File: src/rtl/uart_rx.sv
// 8N1 UART receiver: 2-flop input synchronizer, mid-bit sampling FSM,
// registered one-cycle valid / frame_err strobes and a busy flag.
module uart_rx #(
  parameter int CLKS_PER_BIT = 16
) (
  input  logic       clk,
  input  logic       reset,
  input  logic       rx,
  output logic [7:0] data,
  output logic       valid,
  output logic       frame_err,
  output logic       busy
);

  localparam int CW = (CLKS_PER_BIT > 2) ? $clog2(CLKS_PER_BIT) : 1;
  localparam logic [CW-1:0] HALF_M1 = CW'(CLKS_PER_BIT / 2 - 1);
  localparam logic [CW-1:0] FULL_M1 = CW'(CLKS_PER_BIT - 1);

  typedef enum logic [2:0] {
    IDLE,
    START,
    DATA,
    STOP,
    WAIT_HIGH
  } state_t;

  state_t        state, state_n;
  logic [CW-1:0] cnt, cnt_n;
  logic [2:0]    idx, idx_n;
  logic [7:0]    shreg, shreg_n;
  logic [7:0]    data_n;
  logic          valid_n, ferr_n;
  logic          rx_m, rx_s;

  // Idle-high synchronizer so reset never looks like a start bit.
  always_ff @(posedge clk or posedge reset) begin
    if (reset) begin
      rx_m <= 1'b1;
      rx_s <= 1'b1;
    end else begin
      rx_m <= rx;
      rx_s <= rx_m;
    end
  end

  always_ff @(posedge clk or posedge reset) begin
    if (reset) begin
      state     <= IDLE;
      cnt       <= '0;
      idx       <= '0;
      shreg     <= '0;
      data      <= '0;
      valid     <= 1'b0;
      frame_err <= 1'b0;
      busy      <= 1'b0;
    end else begin
      state     <= state_n;
      cnt       <= cnt_n;
      idx       <= idx_n;
      shreg     <= shreg_n;
      data      <= data_n;
      valid     <= valid_n;
      frame_err <= ferr_n;
      busy      <= (state_n != IDLE);
    end
  end

  // valid is a one-cycle strobe with no ready: the consumer must take data
  // in that cycle; data then holds until the next good frame.
  always_comb begin
    state_n = state;
    cnt_n   = cnt;
    idx_n   = idx;
    shreg_n = shreg;
    data_n  = data;
    valid_n = 1'b0;
    ferr_n  = 1'b0;
    case (state)
      IDLE: begin
        if (!rx_s) begin
          state_n = START;
          cnt_n   = '0;
        end
      end
      START: begin
        if (cnt == HALF_M1) begin
          cnt_n   = '0;
          idx_n   = '0;
          state_n = rx_s ? IDLE : DATA;
        end else begin
          cnt_n = cnt + CW'(1);
        end
      end
      DATA: begin
        if (cnt == FULL_M1) begin
          cnt_n          = '0;
          shreg_n[idx]   = rx_s;
          idx_n          = idx + 3'd1;
          if (idx == 3'd7) state_n = STOP;
        end else begin
          cnt_n = cnt + CW'(1);
        end
      end
      STOP: begin
        if (cnt == FULL_M1) begin
          cnt_n = '0;
          if (rx_s) begin
            data_n  = shreg;
            valid_n = 1'b1;
            state_n = IDLE;
          end else begin
            ferr_n  = 1'b1;
            state_n = WAIT_HIGH;
          end
        end else begin
          cnt_n = cnt + CW'(1);
        end
      end
      WAIT_HIGH: begin
        // Line break: ignore a low line until it has returned high.
        if (rx_s) state_n = IDLE;
      end
      default: state_n = IDLE;
    endcase
  end

endmodule

File: config.mk
export PLATFORM = ihp-sg13g2
export DESIGN_NAME = uart_rx
export DESIGN_NICKNAME = d
export VERILOG_FILES = /design/src/rtl/uart_rx.sv
export SDC_FILE = /design/constraint.sdc
export NUM_CORES = 1
export LEC_CHECK = 0
export ABC_AREA = 0
export BUFFER_PORTS_ARGS = -buffer_cell sg13g2_buf_2
export CAP_MARGIN = 5
export CORE_MARGIN = 35
export CORE_UTILIZATION = 47
export CTS_CLUSTER_DIAMETER = 50
export DETAILED_ROUTE_END_ITERATION = 10
export PLACE_DENSITY_LB_ADDON = 0.05
export SLEW_MARGIN = 15
export SYNTH_ARGS = -nofsm -noshare
export SYNTH_HDL_FRONTEND = slang
export SYNTH_SLANG_ARGS = --single-unit
File: constraint.sdc
create_clock -name clk -period 1.53 [get_ports clk]
set_clock_uncertainty 0.05 [all_clocks]
set_input_delay 0.2295 -clock clk [delete_from_list [all_inputs] [get_ports clk]]
set_output_delay 0.2295 -clock clk [all_outputs]
set_load 0.01 [all_outputs]
Yosys cells after proc, flatten, opt, wreduce, memory -nomap -nowiden

Cells that the tools add are included.

Flip-flop bits (word level): 31
Bits in latches: 0
Memory bits (writable): 0
Memory bits (read-only): 0
Input bits: 3
Word-level logic and storage cells: 59
Memories kept: 0

$add $sub $neg: 2
Multiply operators: 0
Div/mod/pow operators: 0
$lt $le $gt $ge: 2
Eq/ne operators: 10
Shifts and indexed selects: 0
Mux-type cells: 25
Bitwise gates (word level): 0
Reduce and logical (&&, ||, !) cells: 10

Operators by type and width:

| cell                  | count |
|---|---|
| $mux W3               | 9 |
| $pmux W3 S5           | 1 |
| $mux W4               | 3 |
| $pmux W4 S3           | 1 |
| $bwmux W8             | 1 |
| $mux W1               | 7 |
| $eq A3 B2 Y1 const B  | 2 |
| $eq A3 B3 Y1 const B  | 2 |
| $ne A2 B2 Y1 const B  | 3 |
| $pmux W3 S2           | 1 |
| $reduce_and A3 Y1     | 2 |
| $reduce_bool A3 Y1    | 2 |
| $add A4 B1 Y4 const B | 1 |
| $eq A4 B3 Y1 const B  | 1 |
| $eq A4 B4 Y1 const B  | 1 |
| $lt A3 B4 Y1 const B  | 1 |
| $reduce_and A2 Y1     | 2 |
| $add A3 B1 Y3 const B | 1 |
| $demux W1 S3          | 1 |
| $eq A3 B1 Y1 const B  | 1 |
| $ge A3 B1 Y1 const B  | 1 |
| $logic_not A3 Y1      | 1 |
| $mux W2               | 1 |
| $reduce_bool A2 Y1    | 1 |
| other kinds (2)       | 2 |

Logic depth before layout (Yosys ltp)

Gate-level depths: netlist of run 1.

Word-level depth: 5
Depth in mapped cells: 5
Depth with buffers taken out: 4

Worst setup path before layout of run 1

No wires, ideal clock.

Path type: flip-flop to flip-flop
Start: reg cnt[1]
End: reg data[0]
Setup time: 0.122 ns
Data arrival time: 0.916 ns
Data required time: 1.358 ns
Slack: 0.442 ns
Cell stages (with the launch flop): 6
Path buffers: 1
Period minus slack after synthesis: 1.088 ns
Cell sequence: dfrbpq_1 and4_1 and4_1 and2_2 buf_8 mux2_1

Cells in the longest elaborated chain, start to end: 2

Ends and longest elaborated chain:

| item                        | RTL line | text |
|---|---|---|
| start, declared             | 28       | `logic [CW-1:0] cnt, cnt_n;` |
| start signal, assigned      | 58       | `cnt <= cnt_n;` |
| $eq A4 B4 Y1                | 105      | `if (cnt == FULL_M1) begin` |
| $reduce_and A3 Y1 (no line) | -        |  |
| end signal, assigned        | 61       | `data <= data_n;` |
| end, declared               | 9        | `output logic [7:0] data,` |

Every way passes these cells.
A chain may end at the register's enable or synchronous reset.

Final worst setup path of run 1

Start: reg cnt[3]
End: reg data[3]

The elaborated chain is that of the path after synthesis.

==> results of run 1 <==
-- area by class of cell --
| cell class | instances | share of cell area (%) |
|---|---|---|
| clock inverter | 1 | 0.1913 |
| inverter | 11 | 2.168 |
| clock buffer | 9 | 4.592 |
| sequential | 31 | 53.38 |
| timing repair buffer | 24 | 7.079 |
| multi-input combinational | 78 | 32.59 |
-- power by group --
group          internal (mW)  switching [mW]
sequential              1.21          0.0634
clock                  0.216           0.186
combinational          0.130           0.138
-- cells in the mapped netlist, types with 4 or more instances --
cell,count,share of area [%]
a21oi_1,4,1.4
dfrbpq_1,31,59
and2_1,4,1.4
o21ai_1,6,2.1
nor3_1,4,1.4
nand3_1,5,1.8
inv_1,10,2.1
nand2_1,10,2.8
mux2_1,19,13
and4_1,4,2.3
nor2b_1,4,1.4
-- per-layer routing --
metal	track usage (%)	up-vias	wire length [microns]
Metal1	-	517	-
Metal5	0	-	0
Metal3	4.510	10	1655
Metal2	7.133	402	2221
Metal4	0	0	57
-- path summary, 6_finish.rpt --
check	from	to	slack, ps
max	cnt[3]	data[3]	220
min	rx	rx_m	70
max reg2reg	cnt[3]	data[3]	220
min reg2reg	rx_m	rx_s	150
max in group asynchronous	reset	shreg[5]	790
min in group asynchronous	reset	data[2]	250
-- logic make-up after synthesis --
logic type	synth area share, %
buffers and inverters	4.261
AOI/OAI and AO/OA	6.179
DFF	59.45
and+or+nand+nor	16.62
muxes	13.49
-- sequential cells by signal, indices dropped and copies added, names as in the netlist --
name / cells
rx_m: 1
shreg: 8
frame_err: 1
idx: 3
data: 8
cnt: 4
valid: 1
rx_s: 1
busy: 1
state: 3
-- stage by stage --
stage | instance area [sq um] | hold slack, ps
finish | 2845 | 66.62
global route | 2845 | 49.25
CTS | 2845 | 61.16
detailed placement | 2709 | 140.3
global placement | 2709 | 134.3
floorplan | 2555 | 133.6
==> impl_metrics.ini, run 1 <==
[outcome]
status = complete, no violations

[layout]
final_util_pct = 56.94
layout_commonest_cell = dfrbpq_1
final_nets = 158
diodes = 0
syn2layout_area_growth_pct = 11.36
final_cells = 154
register_area_sq_um = 1519
fill_cells = 264
multi_input_area_sq_um = 927.2
final_cell_mix = 31 x dfrbpq_1, 19 x mux2_1, 15 x buf_2, 11 x inv_1, 10 x nand2_1
drive_above_1_share_pct = 17.53

[worst_setup_path]
cp_slowest_stage_delay_ps = 220
cp_max_fo = 5
crit_path_end_kind = flip-flop
cp_common_cell = and4_1
critPathKind = reg2reg
path_delay_family = simple AND/OR/NAND/NOR gates
slowest_stage = dfrbpq_1
worstPathRequired_ps = 1580
crit_path_start_kind = flip-flop
crit_buf_inv = 1
cp.depth = 5
critical_path_arrival_ps = 1360
rr_worst_depth = 5
crit_chain = and4_1 -> and4_1 -> and2_2 -> buf_1 -> mux2_1

[cts]
cts_sinks = 31
cts_made_buffers = 9
clk_path_buf_depth = 2
path_clk_slew_ps = 40
insertion_delay_ps = 220
root_buffer = buf_4
postCtsHoldBufs = 0
ctsResizeCount = 0
cts_tree = built
h-tree-depth = 3
post-cts-setup-buffers = 0

[run]
maxCapViolations = 0

[synth]
synth_area_sq_um = 2555
post_synth.cell_area_avg_sq_um = 20.77
synth_ff_type = dfrbpq_1
seq_area_frac_synth_pct = 59.45
yosysWarnings = 1
synth-seq-cells = 31
synth_cell_types = 23
synth_cells = 123
synthesis.nets = 126

[sta]
max_freq_ghz = 0.7623
final-setup-viol-count = 0
tightest_slew_ps = 239.8
drv_slew = 0
drv_fanout = 0
hold_viol = 0
final.setup.tns_ps = 0
min_period_ps = 1312
setup_ws_ps = 218.2
slew_headroom_pct = 90.44
fin_crit_sh_pct = 85.74
rsz0062_at_grt = false

[routing]
wire_per_inst_microns = 25.55
first_pass_iters = 4
drtIter0Drc = 48
via_count = 929
wl_mm = 3.934
drc = 0
final_antenna_net_count = 0
viasPerCell = 6.032

[global_route]
grt_start_max_net_pins = 9
grt_pass1_wl_mm = 6.271
grt_pass1_vias = 1002
antenna_found_initial = 0
grt-ovfl-total = 0
grt_usage_pct = 2.843

[die]
core.rowCount = 18
tap_cells = 0
die_height_microns = 143.7
floorplan.initialDensity_pct = 51.13
die_area_sq_um = 20660
fp.coreArea_sq_um = 4997
die_w_microns = 143.7
ios = 14

[pwr]
p_per_area_nw_per_um2 = 684.9
vdd_drop_max_mv = 4.994
total_leakage_power_nw = 147.9
power_mw = 1.949

[placement]
place_ws_ps = 222.1
hpwl_mm = 3.006
numPlacedInstances = 144
gp_congestion = 0.4777
io_buffers = 13

[min_path]
min_delay_path_depth = 2
hp-class = in2reg
Power figures use the tool's default switching activity.
==> run 2, diff against run 1 <==
--- a/config.mk
+++ b/config.mk
@@ -7,7 +7,6 @@
 export LEC_CHECK = 0
 export ABC_AREA = 0
 export BUFFER_PORTS_ARGS = -buffer_cell sg13g2_buf_2
-export CAP_MARGIN = 5
 export CORE_MARGIN = 35
 export CORE_UTILIZATION = 47
 export CTS_CLUSTER_DIAMETER = 50
==> constraint.sdc (replaced) <==
create_clock -name clk -period 1.53 [get_ports clk]
set_clock_uncertainty 0.05 [all_clocks]
set_input_delay 0.306 -clock clk [delete_from_list [all_inputs] [get_ports clk]]
set_output_delay 0.306 -clock clk [all_outputs]
set_load 0.01 [all_outputs]
==> impl_metrics.ini, run 2 (synthesis results as in run 1) <==
[routing]
final_antenna_net_count = 0
first_pass_iters = 4
drtIter0Drc = 39
viasPerCell = 6.007
drc = 0
wl_mm = 3.778
via_count = 907
wire_per_inst_microns = 25.02

[cts]
clk_path_buf_depth = 2
post-cts-setup-buffers = 0
insertion_delay_ps = 220
path_clk_slew_ps = 40
cts_sinks = 31
h-tree-depth = 3
postCtsHoldBufs = 0
ctsResizeCount = 0
root_buffer = buf_4
cts_tree = built
cts_made_buffers = 9

[placement]
hpwl_mm = 2.920
io_buffers = 13
gp_congestion = 0.4769
place_ws_ps = 230.4

[global_route]
grt_pass1_vias = 920
grt_start_max_net_pins = 9
grt_most_used_layer = Metal2
grt-ovfl-total = 0
grt_usage_pct = 2.696
metal3_usage_pct = 4.160
grt_pass1_wl_mm = 5.824
antenna_found_initial = 0
grt_use_metal2_pct = 6.913
grt_util_metal4_pct = 0

[sta]
drv_slew = 0
fin_crit_sh_pct = 85.34
hold_viol = 0
drv_fanout = 0
rsz0062_at_grt = false
max_freq_ghz = 0.7659
slew_headroom_pct = 90.99
min_period_ps = 1306
final.setup.tns_ps = 0
final-setup-viol-count = 0
tightest_slew_ps = 226.0
setup_ws_ps = 224.3
hold_ws_ps = 144.5

[run]
maxCapViolations = 0

[worst_setup_path]
critPathKind = reg2reg
crit_path_start_kind = flip-flop
worstPathRequired_ps = 1580
critical_path_arrival_ps = 1350
crit_path_end_kind = flip-flop
cp_max_fo = 6

[layout]
layout_commonest_cell = dfrbpq_1
largest_registers = data (8), shreg (8), cnt (4)
drive_above_1_share_pct = 16.56
diodes = 0
final_util_pct = 56.43
syn2layout_area_growth_pct = 10.37
fill_cells = 265
final_nets = 155
final_cell_mix = 31 x dfrbpq_1, 19 x mux2_1, 13 x buf_2, 11 x inv_1, 10 x nand2_1

[pwr]
vdd_drop_max_mv = 4.979
total_leakage_power_nw = 149.8
p_per_area_nw_per_um2 = 685.6

[die]
die_w_microns = 143.7
floorplan.initialDensity_pct = 51.13
core.rowCount = 18
ios = 14
die_area_sq_um = 20660
tap_cells = 0
fp.coreArea_sq_um = 4997
die_height_microns = 143.7

[min_path]
hp-class = reg2reg

[outcome]
status = complete, no violations
==> run 2: path summary, 6_finish.rpt <==
kind                        start       to  slack [ps]  cells after the start
max in group asynchronous   reset   cnt[2]         750                      3
max reg2reg                cnt[1]  data[5]         220                      5
min reg2reg                  rx_m     rx_s         140                      0
min                          rx_m     rx_s         140                      0
min in group asynchronous   reset    valid         390                      2
max                        cnt[1]  data[5]         220                      5
==> run 2: area by class of cell <==
type / count / area [sq um] / share of cell area, %
Sequential cell: 31 / 1519 / 53.86
Multi-Input combinational cell: 78 / 927.2 / 32.88
Timing Repair Buffer: 21 / 176.0 / 6.242
Clock buffer: 9 / 130.6 / 4.633
Inverter: 11 / 61.69 / 2.188
Clock inverter: 1 / 5.443 / 0.1931
==> run 2: layer usage <==
metal | up-vias | routed length [microns] | share of wire (%)
Metal1 | 509 | - | -
Metal2 | 394 | 2167 | 57
Metal3 | 4 | 1600 | 42
Metal4 | 0 | 10 | 0.26
Metal5 | - | 0 | 0
==> run 2: where the power goes <==
group          switching [mW]  total [mW]  internal [mW]
Clock                   0.175       0.391          0.216
Combinational           0.135       0.264          0.128
Sequential             0.0628        1.28           1.22
Total                   0.373        1.93           1.56
==> run 2: through the flow <==
step,instances,area (sq um),power (mW)
after floorplan,123,2555,1.488
after global placement,141,2684,1.536
after detailed placement,141,2684,1.550
after CTS,151,2820,1.947
after global routing,151,2820,2.020
final,151,2820,1.933
==> run 2: critical path: stages, from the launching register on <==
cell and delay (ps):
dfrbpq_1 230, and4_1 220, and4_1 210, and2_2 170, buf_1 140, mux2_1 180
